### src/rtl/pc_unit.sv
// Program-counter unit: sequential advance plus jr > jmp > branch redirects.
// Define PC_UNIT_RAS_EN to add a circular return-address stack for call/ret.
module pc_unit #(
   parameter int unsigned       ADDR_W    = 32,
   parameter logic [ADDR_W-1:0] RESET_VEC = '0,
   parameter int unsigned       RAS_DEPTH = 4
) (
   input  logic                clk,
   input  logic                rst,
   input  logic                fetch_ready,
   input  logic                br_taken,
   input  logic signed [15:0]  br_off,
   input  logic                jmp,
   input  logic [25:0]         jmp_target,
   input  logic                jr,
   input  logic [ADDR_W-1:0]   jr_addr,
   input  logic                call,
   input  logic                ret,
   output logic [ADDR_W-1:0]   pc,
   output logic                pc_valid,
   output logic                misalign_err
);

   logic [ADDR_W-1:0] seq_pc;
   logic [ADDR_W-1:0] next_pc;
   logic              next_misalign;

   function automatic logic [ADDR_W-1:0] br_dest(input logic [ADDR_W-1:0] seq,
                                                 input logic signed [15:0] off);
      logic signed [ADDR_W-1:0] disp;
      disp = {{(ADDR_W-16){off[15]}}, off};
      return seq + $unsigned(disp <<< 2);
   endfunction

   // Upper bits come from the 256 MB region of the following instruction.
   function automatic logic [ADDR_W-1:0] jmp_dest(input logic [ADDR_W-1:0] seq,
                                                  input logic [25:0] idx);
      logic [ADDR_W-1:0] region;
      region = {ADDR_W{1'b1}} << 28;
      return (seq & region) | ADDR_W'({idx, 2'b00});
   endfunction

   assign seq_pc = pc + ADDR_W'(4);

`ifdef PC_UNIT_RAS_EN
   localparam int unsigned PTR_W = (RAS_DEPTH > 1) ? $clog2(RAS_DEPTH) : 1;
   localparam int unsigned CNT_W = $clog2(RAS_DEPTH + 1);

   logic [ADDR_W-1:0] ras_mem [RAS_DEPTH];
   logic [PTR_W-1:0]  ras_top;
   logic [CNT_W-1:0]  ras_count;
   logic              ras_push;
   logic              ras_pop;

   function automatic logic [PTR_W-1:0] ptr_inc(input logic [PTR_W-1:0] p);
      return (p == PTR_W'(RAS_DEPTH - 1)) ? '0 : p + PTR_W'(1);
   endfunction

   function automatic logic [PTR_W-1:0] ptr_dec(input logic [PTR_W-1:0] p);
      return (p == '0) ? PTR_W'(RAS_DEPTH - 1) : p - PTR_W'(1);
   endfunction

   // ras_top always names the newest entry; a push onto a full stack lands on the oldest.
   always_ff @(posedge clk) begin
      if (!rst) begin
         ras_top   <= '0;
         ras_count <= '0;
      end else if (ras_push) begin
         ras_top <= ptr_inc(ras_top);
         if (ras_count != CNT_W'(RAS_DEPTH))
            ras_count <= ras_count + CNT_W'(1);
      end else if (ras_pop) begin
         ras_top   <= ptr_dec(ras_top);
         ras_count <= ras_count - CNT_W'(1);
      end
   end

   always_ff @(posedge clk) begin
      if (rst && ras_push)
         ras_mem[ptr_inc(ras_top)] <= seq_pc;
   end
`else
   logic unused_ras;
   assign unused_ras = call ^ ret;
`endif

   always_comb begin
      next_pc       = pc;
      next_misalign = 1'b0;
`ifdef PC_UNIT_RAS_EN
      ras_push      = 1'b0;
      ras_pop       = 1'b0;
`endif
      if (pc_valid) begin
         if (jr) begin
`ifdef PC_UNIT_RAS_EN
            if (ret && (ras_count != '0)) begin
               ras_pop = 1'b1;
               next_pc = ras_mem[ras_top];
            end else
`endif
            begin
               next_pc       = {jr_addr[ADDR_W-1:2], 2'b00};
               next_misalign = |jr_addr[1:0];
            end
         end else if (jmp) begin
            next_pc = jmp_dest(seq_pc, jmp_target);
`ifdef PC_UNIT_RAS_EN
            ras_push = call;
`endif
         end else if (br_taken) begin
            next_pc = br_dest(seq_pc, br_off);
         end else if (fetch_ready) begin
            next_pc = seq_pc;
         end
      end
   end

   // Fetch-address register stage
   always_ff @(posedge clk) begin
      if (!rst) begin
         pc           <= RESET_VEC;
         pc_valid     <= 1'b0;
         misalign_err <= 1'b0;
      end else begin
         pc           <= next_pc;
         pc_valid     <= 1'b1;
         misalign_err <= next_misalign;
      end
   end

endmodule
### config.mk
export PLATFORM = ihp-sg13g2
export DESIGN_NAME = pc_unit
export DESIGN_NICKNAME = d
export VERILOG_FILES = /design/src/rtl/pc_unit.sv
export SDC_FILE = /design/constraint.sdc
export NUM_CORES = 1
export LEC_CHECK = 0
export BUFFER_PORTS_ARGS = -buffer_cell sg13g2_buf_1
export CAP_MARGIN = 0
export CORE_AREA = 20 20 144 147
export CTS_CLUSTER_SIZE = 7
export DETAILED_ROUTE_END_ITERATION = 12
export DIE_AREA = 0 0 164 167
export GPL_ROUTABILITY_DRIVEN = 0
export PLACE_DENSITY = 0.91
export SYNTH_ARGS = -nofsm -noshare
export SYNTH_HDL_FRONTEND = slang
export SYNTH_SLANG_ARGS = --single-unit
### constraint.sdc
create_clock -name clk -period 3.33 [get_ports clk]
set_clock_uncertainty 0.15 [all_clocks]
set_input_delay 0.333 -clock clk [delete_from_list [all_inputs] [get_ports clk]]
set_output_delay 0.333 -clock clk [all_outputs]
set_load 0.02 [all_outputs]
* After elaboration in Yosys (flattened, before gate mapping)
Index checks and enable logic that the tools add are counted.
** Word-level totals
- Input port bits :: 82
- Bits in registers :: 34
** Cells by class
- Bitwise operators :: 1
- $add $sub $neg :: 2
- Reductions and logical operators :: 4
- Muxes and demuxes :: 5
** Operators by type and width (number)
- two-way mux 32 bit :: 4
- adder 32 x 3 -> 32 bit (second input constant) :: 1
- adder 32 bit :: 1
- OR 32 x 28 -> 32 bit :: 1
- nonzero test 4 bit :: 1
- AND reduction 3 bit :: 1
- AND reduction 2 bit :: 1
- OR reduction 2 bit :: 1
- two-way mux 1 bit :: 1

* Longest topological paths before layout
Gate-level depths: netlist (run 1).
- Depth in word-level cells :: 5
- Mapped depth :: 18

* Worst setup path after synthesis (run 1)
No wires, ideal clock.
- Kind :: register -> register
- Start point :: reg pc[3]
- End point :: reg pc[30]
- Clock period less this slack :: 2511 ps
- Slack :: 819 ps
- Cell stages (with the launch flop) :: 16
- Arrival time :: 2222 ps
- Path buffers :: 3
- Path through :: dfrbpq_1 buf_16 and3_2 buf_8 and4_1 nand4_1 nor3_2 and4_1 buf_4 xnor2_1 nand4_1 or3_1 o21ai_1 xor2_1 o21ai_1 a221oi_1
** Between the ends
- Cells in the longest elaborated chain, start to end :: 5
** RTL lines
- start, declared :: RTL line 19 : output logic [ADDR_W-1:0] pc,
- start signal, assigned :: RTL line 126 : pc <= next_pc;
- adder 32 x 3 -> 32 bit (*) :: RTL line 43 : assign seq_pc = pc + ADDR_W'(4);
- adder 32 bit / two-way mux 32 bit (equally long branches) :: RTL line 32, 113
- two-way mux 32 bit :: RTL line 111 : end else if (br_taken) begin
- two-way mux 32 bit (*) :: RTL line 106 : end else if (jmp) begin
- two-way mux 32 bit (*) :: RTL line 95 : if (jr) begin
Every way passes the cells marked *; elsewhere a longest branch is shown, timed or not. The select of a mux whose other input is x is not followed.
A chain may end at the register's enable or synchronous reset.

* Worst setup path after layout (run 1)
- Start point :: reg pc[6]
- End point :: reg pc[30]
Same word-level chain as after synthesis.

==> out/metrics.cfg, run 1 <==
[clocking]
htree_levels = 3
clockBufferDepth = 2
holdBufCountCts = 0
clk_pin_slew_ns = 0.04
clkSinkCount = 32
root_buffer = buf_4
cts_setup_buffers = 0
cts-resized-gates = 0
cts_made_buffers = 9
cts_tree = done
clk_latency_ns = 0.23

[yosys]
synthXorXnorAreaFrac_pct = 12.0
synth-compound-area-share_pct = 20.7
yosys_warnings = 1
yosysSeqAreaShare_pct = 17.8
synth_comb_area_leader = simple AND/OR/NAND/NOR gates
ys_types = 41
syn_area_um2 = 8810
synth-simple-area-share_pct = 34.4
ys.flop_type = dfrbpq_1
ys_ff_latch = 32
syn_avg_cell_area_um2 = 11.8
synth_mux_area_share_pct = 3.58
synthCells = 745

[final_layout]
final_common_cell = buf_1
area_delta_synth_final_pct = 8.93
postLayoutCoreUtil_pct = 64.1
regArea_um2 = 1570
drive_above_1_share_pct = 2.93
fillers = 862
multi_input_area_um2 = 6230
diodes = 0
final_cell_mix = buf_1 (173), nand2_1 (86), nor2_1 (71), o21ai_1 (68), a21oi_1 (59)
finish.net_count = 970

[worst_hold_path]
hold_path.class = input pin to register

[drt]
drc = 0
wirelength_um = 21900
num_vias = 5613
wl_metal2_um = 11200
ant_nets = 0
wl_per_cell_um = 24.8
wl_metal4_um = 1480
vias_per_cell = 6.34
dr_wl_metal3_um = 9270
drtIter0Drc = 437
drt-pass1-iter-count = 4

[die]
nWellTaps = 0
coreArea_um2 = 15000
io_pins = 116
die_w_um = 164
die_area_um2 = 27400
die_y_um = 167
fp-row-count = 32
start_util_pct = 58.8

[global_routing]
grt_pass1_vias = 5328
track_usage_pct = 10.6
grt_max_degree = 9
grt_pass1_wl_um = 34200
grt-ovfl-total = 0
antenna_found_initial = 0

[timing]
drv_fanout = 0
tightest_slew_ns = 0.474
finalCritPeriodShare_pct = 91.1
hold_violations = 0
finalCriticalPeriod_ns = 3.03
rsz0062_at_grt = false
slew_headroom_pct = 81.1
setup-tns-final_ns = 0
fmax_mhz = 330
slew_violations = 0
setup_viol = 0

[power]
power.density_nw_per_um2 = 119
peakVddDrop_v = 0.00178
power.total_mw = 1.14
power.leakage_nw = 365

[setup_path]
crit_arrival_ns = 2.97
critPathLaunchType = register
required_ns = 3.26
worstSetupPathType = register to register
crit_fanout = 8
endpoint_kind = register

[outcome]
status = complete, no violations

[flow_run]
max_cap_violations = 0

[placed_design]
dp_hpwl_um = 17900
io_buffers = 111

-- where the power goes --
part	internal [mW]	total [mW]	switching (mW)
clock	0.0988	0.196	0.0972
combinational	0.145	0.370	0.224
sequential	0.550	0.573	0.0223
-- through the flow --
step	hold WS [ns]	cells	setup WS [ns]	cell area [µm²]
finish	0.139	886	0.296	9600
CTS	0.126	886	0.361	9600
detailed placement	0.176	877	0.405	9470
floorplan	0.215	777	0.819	9050
global route	0.117	886	0.0798	9600
global placement	0.159	877	0.463	9470
-- sequential cells by signal, indices dropped and copies added (netlist names) --
signal	cells
pc_valid	1
misalign_err	1
pc	30
-- layer usage --
layer   track usage, %  part of all wire, %  up-vias
Metal1               -                    -     2851
Metal2            27.1                   51     2550
Metal3            15.8                   42      207
Metal4           0.811                  6.7        5
Metal5               0                 0.17        -
-- critical path, stage by stage, from the launching register on --
cell	delay (ns)
dfrbpq_1	0.27
and2_1	0.16
buf_1	0.18
and4_1	0.28
buf_1	0.20
nand3_1	0.15
mux2_1	0.14
a221oi_1	0.19
nand2_1	0.08
o21ai_1	0.20
and2_1	0.14
a22oi_1	0.15
o21ai_1	0.16
xor2_1	0.17
o21ai_1	0.08
a221oi_1	0.15
-- cell usage after synthesis, types with 6 or more instances --
library cell | n | area, µm²
nand3b_1 | 9 | 114
dfrbpq_1 | 32 | 1570
a221oi_1 | 25 | 363
nand2_1 | 86 | 624
buf_8 | 11 | 259
o21ai_1 | 68 | 617
and3_1 | 6 | 76.2
buf_1 | 50 | 363
a21o_1 | 7 | 88.9
nor3_1 | 27 | 245
a21oi_1 | 59 | 535
nor2b_1 | 12 | 109
a22oi_1 | 16 | 174
nor4_1 | 11 | 120
or2_1 | 9 | 81.6
nand2b_1 | 14 | 127
xor2_1 | 15 | 218
nand3_1 | 25 | 227
and2_1 | 22 | 200
inv_1 | 32 | 174
nand4_1 | 21 | 229
xnor2_1 | 58 | 842
mux2_1 | 13 | 236
nor2_1 | 71 | 515
-- kinds of logic after synthesis --
group,Yosys count
other,2
multiplexers,17
AND/OR/NAND/NOR,338
XOR/XNOR,73
buffers and inverters,105
AO/OA/AOI/OAI,178
flip-flops,32
-- worst paths after layout --
kind / cells after the start / from / to / slack, ns
worst max register to register: 15 / pc[6] / pc[30] / 0.30
worst min-delay path: 3 / jr_addr[0] / misalign_err / 0.14
worst min register to register: 2 / pc[7] / pc[7] / 0.19
worst max-delay path: 15 / pc[6] / pc[30] / 0.30
-- cell type report --
| cell class | instances | share of cell area (%) |
|---|---|---|
| Timing Repair Buffer | 173 | 13.1 |
| Inverter | 32 | 1.81 |
| Multi-Input combinational cell | 606 | 64.9 |
| Clock buffer | 9 | 1.36 |
| Tie cell | 34 | 2.57 |
| Sequential cell | 32 | 16.3 |
Note: power is estimated with default switching activity, not from simulation.
==> run 2, diff against run 1 <==
--- a/config.mk
+++ b/config.mk
@@ -5,12 +5,13 @@
 export SDC_FILE = /design/constraint.sdc
 export NUM_CORES = 1
 export LEC_CHECK = 0
+export ABC_AREA = 1
 export BUFFER_PORTS_ARGS = -buffer_cell sg13g2_buf_1
 export CAP_MARGIN = 0
-export CORE_AREA = 20 20 144 147
+export CORE_AREA = 20 20 130 133
 export CTS_CLUSTER_SIZE = 7
 export DETAILED_ROUTE_END_ITERATION = 12
-export DIE_AREA = 0 0 164 167
+export DIE_AREA = 0 0 150 153
 export GPL_ROUTABILITY_DRIVEN = 0
 export PLACE_DENSITY = 0.91
 export SYNTH_ARGS = -nofsm -noshare
==> out/metrics.cfg, run 2 <==
[power]
power.leakage_nw = 276  ; was 365 nW
peakVddDrop_v = 0.00285  ; was 0.00178 V
power.total_mw = 1.14  ; about the same
power.density_nw_per_um2 = 141  ; was 119 nW/µm²

[setup_path]
endpoint_kind = register  ; unchanged
cpMostUsedCell = nand2_2  ; was o21ai_1
crit_arrival_ns = 3.30  ; was 2.97 ns
r2r_end = pc[31]  ; was pc[30]
cp_top_family = simple AND/OR/NAND/NOR gates  ; was compound AO/OA/AOI/OAI gates
rr_worst_depth = 28  ; was 15
crit_fanout = 4  ; was 8
worstSetupPathType = register to register  ; unchanged
slowest_stage = dfrbpq_2  ; was and4_1
crit_end = pc[31]  ; was pc[30]
worst-path-buf-inv = 0  ; was 2
crit_cells = 28  ; was 15
rrSetupSlack_ns = -0.008  ; was 0.30 ns
reg2reg_from = pc[2]  ; was pc[6]
critPathLaunchType = register  ; unchanged
required_ns = 3.30  ; was 3.26 ns
crit_start = pc[2]  ; was pc[6]
critPathMaxStageDelay_ns = 0.20  ; was 0.28 ns

[global_routing]
track_usage_pct = 9.59  ; was 10.6%
antenna_found_initial = 0  ; unchanged
grt_max_degree = 9  ; unchanged
grt-ovfl-total = 0  ; unchanged
grt_pass1_vias = 4100  ; was 5328
grt_pass1_wl_um = 25500  ; was 34200 µm

[placed_design]
io_buffers = 111  ; unchanged
dp_worst_setup_slack_ns = 0.00637  ; was 0.405 ns
post_dp_cell_area_um2 = 7610  ; was 9470 µm²
dp_hpwl_um = 13800  ; was 17900 µm

[timing]
slew_headroom_pct = 87.5  ; was 81.1%
setup_viol = 1  ; was 0
finalCritPeriodShare_pct = 100  ; was 91.1%
tightest_slew_ns = 0.314  ; was 0.474 ns
drv_fanout = 0  ; unchanged
hold_slack_ns = 0.154  ; was 0.139 ns
fmax_mhz = 300  ; was 330 MHz
finalCriticalPeriod_ns = 3.34  ; was 3.03 ns
setup_ws_ns = -0.00802  ; was 0.296 ns
rsz0062_at_grt = true  ; was false
slew_violations = 0  ; unchanged
hold_violations = 0  ; unchanged
setup-tns-final_ns = -0.00802  ; was 0 ns

[yosys]
ys.flop_type = dfrbpq_1  ; unchanged
post-synth-top-count-cell = nand2_1  ; unchanged
synth_top_area_share_pct = 23.8  ; was 17.8%
syn_area_um2 = 6600  ; was 8810 µm²
yosys-top-cells-count = nand2_1 (127), inv_1 (73), nor2_1 (60)  ; was nand2_1 (86), nor2_1 (71), o21ai_1 (68)
ys_types = 30  ; was 41
synthCells = 590  ; was 745
yosys.area.top_type = dfrbpq_1  ; unchanged
syn_avg_cell_area_um2 = 11.2  ; was 11.8 µm²
yosys_warnings = 1  ; unchanged
synth_area_leaders = dfrbpq_1 (24%), nand2_1 (14%), a221oi_1 (8.8%), xnor2_1 (7.0%), nor2_1 (6.6%)  ; was dfrbpq_1 (18%), xnor2_1 (9.6%), nand2_1 (7.1%), o21ai_1 (7.0%), a21oi_1 (6.1%)
ys_ff_latch = 32  ; unchanged
yosysSeqAreaShare_pct = 23.8  ; was 17.8%

[worst_hold_path]
hold_path.class = input pin to register  ; unchanged
worstHoldStart = jr_addr[1]  ; was jr_addr[0]

[final_layout]
largest_reg_flops = 30  ; unchanged
final_cell_area_um2 = 8070  ; was 9600 µm²
final_cell_mix = buf_1 (184), nand2_1 (119), inv_1 (70), nor2_1 (56), nand3_1 (48)  ; was buf_1 (173), nand2_1 (86), nor2_1 (71), o21ai_1 (68), a21oi_1 (59)
area_delta_synth_final_pct = 22.4  ; was 8.93%
reg_top3 = pc x30, misalign_err x1, pc_valid x1  ; unchanged
drive_above_1_share_pct = 7.07  ; was 2.93%
regMostFlops = pc  ; unchanged
diodes = 0  ; unchanged
finish.net_count = 869  ; was 970
final_common_cell = buf_1  ; unchanged

[die]
nWellTaps = 0  ; unchanged
fp-row-count = 29  ; was 32
die_y_um = 153  ; was 167 µm
die_area_um2 = 23000  ; was 27400 µm²
io_pins = 116  ; unchanged
coreArea_um2 = 12000  ; was 15000 µm²
die_w_um = 150  ; was 164 µm
start_util_pct = 55.0  ; was 58.8%

[flow_run]
max_cap_violations = 0  ; unchanged

[clocking]
clkSinkCount = 32  ; unchanged
clk_latency_ns = 0.23  ; about the same
root_buffer = buf_4  ; unchanged
clk_pin_slew_ns = 0.04  ; about the same
cts_made_buffers = 9  ; unchanged
cts_tree = done  ; unchanged
htree_levels = 3  ; unchanged
clockBufferDepth = 2  ; unchanged

[drt]
drc = 0  ; unchanged
ant_nets = 0  ; unchanged
wirelength_um = 17100  ; was 21900 µm
num_vias = 4576  ; was 5613
drt-pass1-iter-count = 5  ; was 4
wl_per_cell_um = 21.6  ; was 24.8 µm
drtIter0Drc = 354  ; was 437
vias_per_cell = 5.78  ; was 6.34

[outcome]
status = finished with violations  ; was complete, no violations
violations = setup timing

-- run 2: final cells by class --
type,instances,area (µm²)
clock buffer,16,181
fill,661,3920
inverter,78,450
multi-input combinational,450,4290
sequential,32,1570
tie,34,247
timing repair buffer,182,1340
-- run 2: worst min path at each step --
stage	slack, ns	cells past startpoint	endpoint
floorplan	0.18	2	misalign_err
global placement	0.13	2	misalign_err
detailed placement	0.14	2	misalign_err
CTS	0.14	3	misalign_err
global route	0.16	3	pc[29]
finish	0.15	3	misalign_err
-- run 2: metal layers --
layer / routed length [µm] / share of wire [%] / track usage, %
Metal2: 9290 / 54 / 26.5
Metal3: 6440 / 38 / 13.2
Metal4: 1360 / 7.9 / 0.0395
Metal5: 42 / 0.25 / 0
-- run 2: cell families after synthesis --
| kind of cell | Yosys count | share of synthesized area (%) |
|---|---|---|
| simple gates | 284 | 34.7 |
| compound gates | 130 | 21.6 |
| buf+inv | 106 | 11.8 |
| xor+xnor | 36 | 7.92 |
| flops | 32 | 23.8 |
| other cells | 2 | 0.220 |
-- run 2: timing repair --
action | in CTS | in global routing
gates resized for setup | 0 | 20
hold buffers | 0 | 0
setup buffers | 0 | 31
setup endpoints to repair | 0 | 6
-- run 2: per-stage QoR --
stage,instances,utilization [%]
floorplan,622,-
global placement,747,63.4
detailed placement,747,63.4
CTS,763,65.0
global route,792,67.3
finish,792,67.3
-- run 2: worst min-delay path, stage by stage --
cell     delay (ns)
buf_1          0.05
o21ai_1        0.08
nor3_1         0.03
-- run 2: report_power, final --
group          internal [mW]  switching [mW]
registers              0.553          0.0171
clock network          0.122           0.107
logic                  0.124           0.216
